**config.mk**
```make
export PLATFORM = asap7
export DESIGN_NAME = tau_chain_router
export DESIGN_NICKNAME = d
export VERILOG_FILES = /design/src/rtl/tau_chain_router.sv
export SDC_FILE = /design/constraint.sdc
export NUM_CORES = 1
export LEC_CHECK = 0
export ABC_AREA = 1
export ABC_CLOCK_PERIOD_IN_PS = 240
export BUFFER_PORTS_ARGS = -buffer_cell BUFx4_ASAP7_75t_R
export CAP_MARGIN = 40
export CORE_ASPECT_RATIO = 0.75
export CORE_MARGIN = 1
export CORE_UTILIZATION = 34
export CORNER = BC
export DETAILED_ROUTE_END_ITERATION = 12
export SYNTH_ARGS = -nofsm -noshare
export SYNTH_HDL_FRONTEND = slang
export SYNTH_SLANG_ARGS = --single-unit
```
**constraint.sdc**
```tcl
# times in ps, capacitances in fF
create_clock -name clock -period 240 [get_ports clock]
set_input_delay 24 -clock clock [delete_from_list [all_inputs] [get_ports clock]]
set_output_delay 24 -clock clock [all_outputs]
set_load 2 [all_outputs]
```
**src/rtl/tau_chain_router.sv**
```systemverilog
// Result router: buffers upstream result beats in a small FIFO and steers
// them, two at a time, either to the next transform stage (chain) or to the
// external result stream (out).
module tau_chain_router #(
  parameter int unsigned DATA_WIDTH        = 32,
  parameter int unsigned DEST_WIDTH        = 8,
  parameter int unsigned FIFO_DEPTH        = 4,
  parameter int unsigned CHAIN_DEST_OFFSET = 0
) (
  input  logic                  clock,
  input  logic                  reset,
  input  logic                  chain_disable,
  input  logic                  soft_reset,
  input  logic [DATA_WIDTH-1:0] in_data,
  input  logic [DEST_WIDTH-1:0] in_dest,
  input  logic                  in_valid,
  output logic                  in_ready,
  output logic [DATA_WIDTH-1:0] chain_data,
  output logic [DEST_WIDTH-1:0] chain_dest,
  output logic                  chain_valid,
  input  logic                  chain_ready,
  output logic [DATA_WIDTH-1:0] out_data,
  output logic [DEST_WIDTH-1:0] out_dest,
  output logic                  out_valid,
  input  logic                  out_ready,
  output logic                  busy
);

  localparam int unsigned ADDR_W  = (FIFO_DEPTH > 1) ? $clog2(FIFO_DEPTH) : 1;
  localparam int unsigned ENTRY_W = DATA_WIDTH + DEST_WIDTH;

  logic [ENTRY_W-1:0]    mem [FIFO_DEPTH];
  logic [ADDR_W:0]       wr_ptr;
  logic [ADDR_W:0]       rd_ptr;
  logic                  fifo_empty;
  logic                  fifo_full;
  logic                  ready_en;
  logic [ENTRY_W-1:0]    head;

  logic [DATA_WIDTH-1:0] reg_data;
  logic [DEST_WIDTH-1:0] reg_dest;
  logic                  reg_route;
  logic                  reg_valid;
  logic                  pair_phase;
  logic                  route_sel;

  logic                  push;
  logic                  pop;
  logic                  out_fire;
  logic                  pop_route;

  // FIFO status and handshake decode
  always_comb begin
    fifo_empty = (wr_ptr == rd_ptr);
    fifo_full  = (wr_ptr[ADDR_W] != rd_ptr[ADDR_W]) &&
                 (wr_ptr[ADDR_W-1:0] == rd_ptr[ADDR_W-1:0]);
    in_ready   = ready_en & ~fifo_full & ~soft_reset;
    push       = in_valid & in_ready;
    out_fire   = reg_valid & (reg_route ? out_ready : chain_ready);
    pop        = ~fifo_empty & (~reg_valid | out_fire) & ~soft_reset;
    // second beat of a pair follows the first, whatever chain_disable does now
    pop_route  = pair_phase ? route_sel : chain_disable;
    head       = mem[rd_ptr[ADDR_W-1:0]];
  end

  // FIFO storage, no reset needed since pointers qualify every read
  always_ff @(posedge clock) begin
    if (push) begin
      mem[wr_ptr[ADDR_W-1:0]] <= {in_data, in_dest};
    end
  end

  // FIFO pointers and post-reset ready enable
  always_ff @(posedge clock or posedge reset) begin
    if (reset) begin
      wr_ptr   <= '0;
      rd_ptr   <= '0;
      ready_en <= 1'b0;
    end else begin
      ready_en <= 1'b1;
      if (soft_reset) begin
        wr_ptr <= '0;
        rd_ptr <= '0;
      end else begin
        if (push) wr_ptr <= wr_ptr + (ADDR_W+1)'(1);
        if (pop)  rd_ptr <= rd_ptr + (ADDR_W+1)'(1);
      end
    end
  end

  // Output register with pair-locked routing
  always_ff @(posedge clock or posedge reset) begin
    if (reset) begin
      reg_data   <= '0;
      reg_dest   <= '0;
      reg_route  <= 1'b1;
      reg_valid  <= 1'b0;
      pair_phase <= 1'b0;
      route_sel  <= 1'b1;
    end else if (soft_reset) begin
      reg_valid  <= 1'b0;
      pair_phase <= 1'b0;
    end else if (pop) begin
      reg_data   <= head[ENTRY_W-1:DEST_WIDTH];
      reg_dest   <= head[DEST_WIDTH-1:0];
      reg_route  <= pop_route;
      reg_valid  <= 1'b1;
      pair_phase <= ~pair_phase;
      if (!pair_phase) route_sel <= chain_disable;
    end else if (out_fire) begin
      reg_valid  <= 1'b0;
    end
  end

  // Output steering; chained beats get their destination rebased
  always_comb begin
    out_valid   = reg_valid & reg_route;
    chain_valid = reg_valid & ~reg_route;
    out_data    = reg_data;
    out_dest    = reg_dest;
    chain_data  = reg_data;
    chain_dest  = reg_dest + DEST_WIDTH'(CHAIN_DEST_OFFSET);
    busy        = ~fifo_empty | reg_valid;
  end

endmodule

```
### Word-level counts from Yosys, hierarchy flattened

Memory sizes are Yosys's and may differ from the RTL's. A register that Yosys moved wholly into a read port is not among the register bits.
Cells that the tools add are included.

* word-level logic and storage cells: 46
* output and inout bits: 84
* bits in writable memories: 160
* register bits after elaboration: 10
* memories kept: 1
* input bits: 47

Memories
* mem: depth 4, bits a word 40, rd ports 1, clocked after memory_dff 1, write ports 1, RTL line 32 `logic [ENTRY_W-1:0] mem [FIFO_DEPTH];`

* reduce and logical (&&, ||, !) cells: 6
* $add $sub $neg: 2
* bitwise gates (word level): 16
* multiplexer cells: 12
* equality and inequality tests: 3

Operators by type and width (count)
* two-way mux 3 bit: 4
* AND 1 bit: 8
* two-way mux 1 bit: 8
* adder 3 x 1 -> 3 bit, second input constant: 2
* NOT 1 bit: 6
* nonzero test 2 bit: 2
* equality test 3 bit: 1
* AND reduction 3 bit: 1
* nonzero test 3 bit: 1
* equality test 2 bit: 1
* OR 1 bit: 2
* AND reduction 2 bit: 1
* logical AND 1 bit: 1
* != test 1 bit: 1

### Logic depth before layout (Yosys ltp)

Gate-level depths: netlist of the first run.

* depth in word-level cells: 8
* gate-level depth with buffers: 9
* mapped depth without buffers: 7

### Least setup slack after synthesis of the first run

No wires, ideal clock.

* path type: register to register
* start point: register wr_ptr[2]
* end point: memory mem[0][0] (netlist bit)
* setup slack: 40.1 ps
* arrival time: 184.5 ps
* library setup time: 15.4 ps
* path buffers: 2
* cell stages (with the launch flop): 9
* period minus slack after synthesis: 199.9 ps
* cell sequence: DFFASRHQNx1 > XNOR2x2 > INVx1 > AOI21x1 > NAND2x2 > BUFx12f > BUFx12f > OAI21x1 > NAND2x1

* cells in the longest elaborated chain, start to end: 8

RTL lines
* from (decl): RTL line 33 `logic [ADDR_W:0] wr_ptr;`
* from (signal assigned): RTL line 85 `if (push) wr_ptr <= wr_ptr + (ADDR_W+1)'(1);`
* != test 1 bit: RTL line 55 `fifo_full = (wr_ptr[ADDR_W] != rd_ptr[ADDR_W]) &&`
* logical AND 1 bit: RTL line 55
* NOT 1 bit: RTL line 57 `in_ready = ready_en & ~fifo_full & ~soft_reset;`
* AND 1 bit (2 in series): RTL line 57
* net in_ready: RTL line 17 `output logic in_ready,`
* AND 1 bit: RTL line 58 `push = in_valid & in_ready;`
* two-way mux 1 bit: RTL line 68 `if (push) begin`
* two-way mux 1 bit (implied by the code): RTL line 69 `mem[wr_ptr[ADDR_W-1:0]] <= {in_data, in_dest};`
* to (decl): RTL line 32

The timed path passes the listed nets, and every way through them passes these cells.

### Final worst setup path of the first run

* start point: register wr_ptr[0]
* end point: memory mem[2][35] (netlist bit)

* cells in the longest elaborated chain, start to end: 8

RTL lines
* equality test 2 bit: RTL line 56 `(wr_ptr[ADDR_W-1:0] == rd_ptr[ADDR_W-1:0]);`
* logical AND 1 bit: RTL line 55
* NOT 1 bit: RTL line 57
* AND 1 bit (2 in series): RTL line 57
* AND 1 bit: RTL line 58
* two-way mux 1 bit: RTL line 68
* two-way mux 1 bit (implied by the code): RTL line 69

Parallel ways exist; a longest one is shown, timed or not.

==> results of run 1 <==
cells in the mapped netlist (all sizes together):
cell | n | area (um^2)
INV | 216 | 9.45
OAI21 | 208 | 24.3
DFFHQN | 160 | 46.7
BUF | 133 | 11.9
NAND2 | 131 | 11.6
NAND3 | 121 | 19.4
OA21 | 81 | 8.27
NOR2 | 57 | 5.04
DFFASRHQN | 50 | 19.0
AOI21 | 46 | 5.37
AO22 | 40 | 5.25
XNOR2 | 4 | 0.671
AND2 | 2 | 0.175
AO21 | 2 | 0.175
XOR2 | 2 | 0.350
TIEHI | 1 | 0.0437
logic make-up after synthesis:
| family | Yosys count | synth area share |
|---|---|---|
| DFF | 210 | 0.392 |
| AOI/OAI and AO/OA | 377 | 0.259 |
| xor gates and xnor gates | 6 | 0.00609 |
| other | 1 | 0.000261 |
| buffers and inverters | 349 | 0.128 |
| and+or+nand+nor | 311 | 0.216 |
worst min-delay path: stages:
cell and delay (ps):
BUFx2_ASAP7_75t_R 11, BUFx4_ASAP7_75t_R 21, NAND3x1_ASAP7_75t_R 12, NAND2x1_ASAP7_75t_R 6
flip-flops by register name (all words and copies together), names as in the netlist:
| register | flops |
|---|---|
| ready_en | 1 |
| out_dest | 8 |
| chain_data | 32 |
| reg_valid | 1 |
| pair_phase | 1 |
| mem | 160 |
| reg_route | 1 |
| rd_ptr | 3 |
| wr_ptr | 3 |
stage by stage:
stage | std cells | setup slack [ps] | power [mW] | utilization
final | 1651 | -6.21 | 4.95 | 0.405
after global routing | 1651 | -2.51 | 5.12 | 0.405
after CTS | 1649 | 4.30 | 4.99 | 0.405
after detailed placement | 1524 | 16.1 | 4.00 | 0.380
after global placement | 1524 | 18.0 | 3.98 | 0.380
after floorplan | 1304 | 40.1 | 3.46 | -
path summary, 6_finish.rpt:
kind / cells after the start / to / slack (ps) / startpoint
min in group asynchronous: 4 / chain_data[13]$_DFFE_PP0P_ / 2 / reset
setup / recovery: 8 / mem[2][35]$_DFFE_PP_ / -6 / wr_ptr[0]$_DFFE_PP0P_
max in group asynchronous: 5 / chain_data[15]$_DFFE_PP0P_ / 169 / reset
hold reg to reg: 1 / mem[3][30]$_DFFE_PP_ / 36 / mem[3][30]$_DFFE_PP_
hold / removal: 4 / mem[1][16]$_DFFE_PP_ / -0.7 / in_data[8]
setup reg to reg: 8 / mem[2][35]$_DFFE_PP_ / -6 / wr_ptr[0]$_DFFE_PP0P_
final cells by class:
| cell class | instances | area share |
|---|---|---|
| multi-input cells | 694 | 0.412 |
| flip-flops and latches | 210 | 0.335 |
| repair buffers | 283 | 0.144 |
| inverters | 216 | 0.0486 |
| well taps | 176 | 0.0262 |
| clock buffers | 19 | 0.0216 |
| tie cells | 51 | 0.0114 |
| clock inverters | 2 | 0.00149 |
layer usage:
| metal | global-route usage | up-vias |
|---|---|---|
| M1 | - | 4326 |
| M2 | 0.191 | 6229 |
| M3 | 0.137 | 448 |
| M4 | 0.0152 | 88 |
| M5 | 0.0115 | 0 |
| M6 | 0 | 0 |
| M7 | 0 | - |
power groups by stage:
stage,combinational [mW],sequential [mW],clock (mW)
6_report,2.09,1.88,0.974
5_1_grt,2.20,1.90,1.03
4_1_cts,2.11,1.89,0.988
3_5_place_dp,2.06,1.93,0
3_3_place_gp,2.05,1.93,0
2_1_floorplan,1.56,1.90,0
what timing repair did:
| item | in CTS | in global routing |
|---|---|---|
| pin swaps | 1 | 0 |
| hold buffers | 99 | 1 |
| setup endpoints to repair | 1 | 11 |
| setup buffers | 6 | 1 |
| hold endpoints to repair | 183 | 1 |
| resized for setup | 0 | 2 |
==> impl_metrics.tcl, run 1 <==
set metrics [dict create \
    power_leakage_nw 116 \
    cellPowerDensity_mw_per_mm2 25200 \
    crit_path_end_kind "register" \
    drt_first_iter_violations 143 \
    path_max_fanout 53 \
    cts-buffers-inserted 13 \
    path_cells "BUFx3, XOR2x1, NOR2x1, AOI21x1, NAND2x2, BUFx24, OAI21x1, NAND2x1" \
    slew_violations 0 \
    p_seq_frac 0.380 \
    worst-endpoint-arrival_ps 297 \
    routed_wirelength_um 3550 \
    num_rows 70 \
    clock-sinks 210 \
    cts_tree "done" \
    drt_pass1_iterations 3 \
    max_slew_margin 0.631 \
    die_height_um 21.2 \
    maxCapViolCount 0 \
    core_area_um2 484 \
    route.antenna.remaining_nets 0 \
    netlist-cell-type-count 23 \
    share_of_total_power_in_the_clock_network 0.197 \
    m3WireLength_um 1610 \
    cpLargestDelayFamily "buffers and inverters" \
    placement.cell_area_um2 184 \
    finalSetupViolations 8 \
    timing.final.crit_period_ps 246 \
    drc_errors 0 \
    gr-usage-all-layers 0.0728 \
    cts_max_level 1 \
    grt_max_degree 54 \
    fillers 2434 \
    finalSetupTns_ps -28.6 \
    dieArea_um2 587 \
    diodes 0 \
    layout.cells.most_common_list "INVx1_ASAP7_75t_R (211), OAI21x1_ASAP7_75t_R (208), DFFHQNx1_ASAP7_75t_R (160), BUFx4_ASAP7_75t_R (131), NAND2x1_ASAP7_75t_R (129)" \
    criticalPathCategory "register to register" \
    post_route_fraction_of_the_period_consumed_by_the_critical_path 1.03 \
    max_slew.worst_pin.slew_ps 118 \
    gpl.final_weighted_congestion 0.532 \
    synth.cell_area_um2 168 \
    ys_warn_count 1 \
    synth.yosys.seq_area_share 0.392 \
    number_of_hold_violations_in_the_final_report 1 \
    dp_hpwl_um 2330 \
    ctsLongestPathBuffers 3 \
    viasPerCell 6.72 \
    final_layout_size_suffix_gt1_frac 0.273 \
    ff_latch_area_um2 65.6 \
    outcome "finished, violations left" \
    critical_path_buf_inv_count 2 \
    m4_length_um 250 \
    smallest_hold_slack_ps -0.697 \
    final_common_cell "INVx1_ASAP7_75t_R" \
    setup_repair_after_global_routing_missed_its_margin "yes" \
    grt_pass1_wl_um 5540 \
    holdCritPathClass "primary input to register" \
    num-nets-final 1516 \
    start_util 0.346 \
    power.switching_mw 1.72 \
    post_synth_inst_count 1254 \
    violations "hold timing, setup timing" \
    post_drt_wl_per_cell_um 2.15 \
    power.combinational.fraction 0.423 \
    floorplan.io_pins 131 \
    stdcell_area_um2 196 \
    via_count 11100 \
    path_clk_slew_ps 18 \
    worst_setup_path_start_kind "register" \
    dr.max_layer_used "M5" \
    syn_area_per_cell_um2 0.134 \
    yosys_register_bits 210 \
    setup_clock_skew_after_layout_ps 4.66 \
    clk-insertion-delay-late_ps 61 \
    m2Wirelength_um 1600 \
    dieWidth_um 27.6 \
    worst_path_largest_cell_delay_ps 48 \
    cts.root.buffer_cell "BUFx8_ASAP7_75t_R" \
    vdd.ir_drop.worst_uv 7280 \
    multi_input_area_um2 80.8 \
    worst_ep_required_ps 291 \
    sw_frac_of_total 0.347 \
    worst_path_max_delay_cell "DFFASRHQNx1_ASAP7_75t_R" \
    max_clock_freq_ghz 4.06 \
    power.internal_mw 3.23 \
    areaGrowthSynthToFinish_pct 17.0 \
    grt_pass1_vias 10200 \
    postLayoutSetupSlackWorst_ps -6.21 \
    port-buffer-count 130 \
    grt_remaining_overflow 0 \
]
Note: power is estimated with default switching activity, not from simulation.
==> run 2, diff against run 1 <==
--- a/config.mk
+++ b/config.mk
@@ -5,7 +5,6 @@
 export SDC_FILE = /design/constraint.sdc
 export NUM_CORES = 1
 export LEC_CHECK = 0
-export ABC_AREA = 1
 export ABC_CLOCK_PERIOD_IN_PS = 240
 export BUFFER_PORTS_ARGS = -buffer_cell BUFx4_ASAP7_75t_R
 export CAP_MARGIN = 40
==> impl_metrics.tcl, run 2 <==
set metrics [dict create \
    outcome "finished, final reports clean" \
    floorplan.io_pins 131 \
    finalSetupViolations 0 \
    synth.largest_area_cell "DFFHQNx1_ASAP7_75t_R" \
    core_area_um2 427 \
    post-synth-top-count-cell "INVx1_ASAP7_75t_R" \
    hold_depth 4 \
    worst_ep_required_ps 216 \
    r2r_setup_slack_ps 15 \
    post_route_fraction_of_the_period_consumed_by_the_critical_path 0.965 \
    post_synth_inst_count 1168 \
    netlist_top_cells_count "INVx1_ASAP7_75t_R (208), DFFHQNx1_ASAP7_75t_R (160), AND3x1_ASAP7_75t_R (125)" \
    post_drt_wl_per_cell_um 2.39 \
    synth.yosys.seq_area_share 0.445 \
    port-buffer-count 130 \
    final_common_cell "INVx1_ASAP7_75t_R" \
    synth_top_area_frac 0.316 \
    gr-usage-m4 0.0174 \
    setup_clock_skew_after_layout_ps 6.74 \
    worst-endpoint-arrival_ps 208 \
    finalSetupTns_ps 0 \
    r2r.worst_path.cells 6 \
    max_slew_margin 0.617 \
    worst_setup_path_start_kind "register" \
    setup_repair_after_global_routing_missed_its_margin "no" \
    gpl.final_weighted_congestion 0.539 \
    cts_tree "done" \
    syn_area_per_cell_um2 0.126 \
    route.antenna.remaining_nets 0 \
    largest_register_ffs 160 \
    routed_wirelength_um 3530 \
    maxCapViolCount 0 \
    reg2reg_launch_point "wr_ptr[2]$_DFFE_PP0P_" \
    global_route.usage.m2 0.210 \
    ys_async_sr_fraction 0.238 \
    path_cells "XNOR2x2, AND3x4, BUFx6f, NAND2x1, BUFx4f" \
    finalPower_mw 5.61 \
    grt_pass1_vias 9642 \
    path_clk_slew_ps 15 \
    ctsLongestPathBuffers 3 \
    areaGrowthSynthToFinish_pct 14.9 \
    netlist_top_cells_area "DFFHQNx1_ASAP7_75t_R (32%), DFFASRHQNx1_ASAP7_75t_R (13%), AND3x1_ASAP7_75t_R (7.4%), OA211x2_ASAP7_75t_R (6.5%), INVx1_ASAP7_75t_R (6.2%)" \
    ys_warn_count 1 \
    grt_remaining_overflow 0 \
    timing.final.crit_period_ps 232 \
    via_count 10800 \
    top_usage_layer "M2" \
    num_rows 66 \
    holdCritStartpoint "in_dest[5]" \
    layout.cells.most_common_list "INVx1_ASAP7_75t_R (207), DFFHQNx1_ASAP7_75t_R (160), BUFx4_ASAP7_75t_R (130), AND3x1_ASAP7_75t_R (124)" \
    start_util 0.345 \
    diodes 0 \
    holdCritPathClass "primary input to register" \
    yosys_register_bits 210 \
    synth.cell_area_um2 148 \
    ys_dominant_reg_cell "DFFHQNx1_ASAP7_75t_R" \
    drt_pass1_iterations 4 \
    cellPowerDensity_mw_per_mm2 33100 \
    die_height_um 20.0 \
    cts_max_level 1 \
    num-nets-final 1385 \
    max_slew.worst_pin.slew_ps 123 \
    power_leakage_nw 102 \
    dieArea_um2 522 \
    drt_first_iter_violations 276 \
    gr-usage-all-layers 0.0798 \
    crit_path_end_kind "primary output" \
    netlist-cell-type-count 31 \
    drc_errors 0 \
    clock-sinks 210 \
    clk-insertion-delay-late_ps 63 \
    hold_end "mem[2][5]$_DFFE_PP_" \
    max_clock_freq_ghz 4.32 \
    vdd.ir_drop.worst_uv 11600 \
    viasPerCell 7.32 \
    critical_path_buf_inv_count 2 \
    dp_hpwl_um 2210 \
    path_max_fanout 3 \
    worst_path_largest_cell_delay_ps 54 \
    grtUsagem3 0.149 \
    slew_violations 0 \
    dieWidth_um 26.1 \
    grt_max_degree 71 \
    cts-buffers-inserted 13 \
    number_of_hold_violations_in_the_final_report 0 \
    criticalPathCategory "register to primary output" \
    cts.root.buffer_cell "BUFx8_ASAP7_75t_R" \
    cpLargestDelayFamily "flip-flops" \
    final_layout_size_suffix_gt1_frac 0.388 \
    regToRegEndpoint "chain_data[5]$_DFFE_PP0P_" \
    grt_pass1_wl_um 5360 \
    worst_path_max_delay_cell "DFFASRHQNx1_ASAP7_75t_R" \
]
[run 2: per-stage QoR]
step	cells	instance area [um^2]	setup WS (ps)	util	hold slack, ps
floorplan	1218	150	47.5	-	29.6
global placement	1384	159	24.0	0.373	43.4
detailed placement	1384	159	22.5	0.373	43.7
CTS	1469	169	4.48	0.395	0.0900
global route	1477	170	1.39	0.397	0.0594
finish	1477	170	8.39	0.397	1.73
[run 2: worst max path at each step]
stage                          start               endpoint  slack [ps]  cells after the start
6_report       wr_ptr[1]$_DFFE_PP0P_                   busy           8                      5
5_1_grt        rd_ptr[1]$_DFFE_PP0P_               in_ready           1                      5
4_1_cts        wr_ptr[1]$_DFFE_PP0P_                   busy           4                      5
3_5_place_dp   rd_ptr[1]$_DFFE_PP0P_  wr_ptr[1]$_DFFE_PP0P_          22                      5
3_3_place_gp   rd_ptr[1]$_DFFE_PP0P_   mem[1][22]$_DFFE_PP_          24                      5
2_1_floorplan  wr_ptr[1]$_DFFE_PP0P_    mem[0][0]$_DFFE_PP_          47                      6
[run 2: report_power, final]
part,internal [mW],switching (mW)
combinational,1.41,1.16
clock,0.494,0.487
sequential,1.89,0.170
total,3.79,1.82
[run 2: final cells by class]
| class | count | area [um^2] |
|---|---|---|
| clock buffer | 19 | 4.29 |
| clock inverter | 3 | 0.569 |
| timing repair buffer | 242 | 23.0 |
| sequential | 210 | 65.6 |
| inverter | 208 | 9.11 |
| multi-input combinational | 612 | 60.9 |
| tap | 132 | 3.85 |
| tie | 51 | 2.23 |
| fill | 2089 | 258 |
[run 2: timing repair]
| action | CTS | global route |
|---|---|---|
| setup endpoints to repair | 1 | 1 |
| endpoints found under the hold margin | 178 | 10 |
| pin swaps | 1 | 1 |
| setup buffers | 7 | 0 |
| hold buffers | 55 | 8 |
| gates cloned | 1 | 0 |
| resized for setup | 4 | 2 |
[run 2: cells by family (layout without fill, tap and decap cells)]
| logic type | count (synthesis) | after routing | share of synthesized area |
|---|---|---|---|
| buffers and inverters | 345 | 472 | 0.143 |
| DFF | 210 | 210 | 0.445 |
| xor gates and xnor gates | 6 | 6 | 0.00672 |
| AOI/OAI and AO/OA | 296 | 296 | 0.212 |
| and+or+nand+nor | 310 | 310 | 0.193 |
| other | 1 | 51 | 0.000296 |
[run 2: per-layer routing]
| metal | part of all wire | wire, um |
|---|---|---|
| M2 | 0.43 | 1530 |
| M6 | 0 | 0 |
| M5 | 0.028 | 99 |
| M3 | 0.44 | 1570 |
| M4 | 0.094 | 333 |
| M7 | 0 | 0 |
[run 2: worst register-to-register path, stage delays in order, from the launching register on]
cell                     delay, ps
DFFASRHQNx1_ASAP7_75t_R         45
BUFx3_ASAP7_75t_R               20
XOR2x2_ASAP7_75t_R              27
OR3x1_ASAP7_75t_R               21
AND3x1_ASAP7_75t_R              24
BUFx3_ASAP7_75t_R               24
OA21x2_ASAP7_75t_R              48
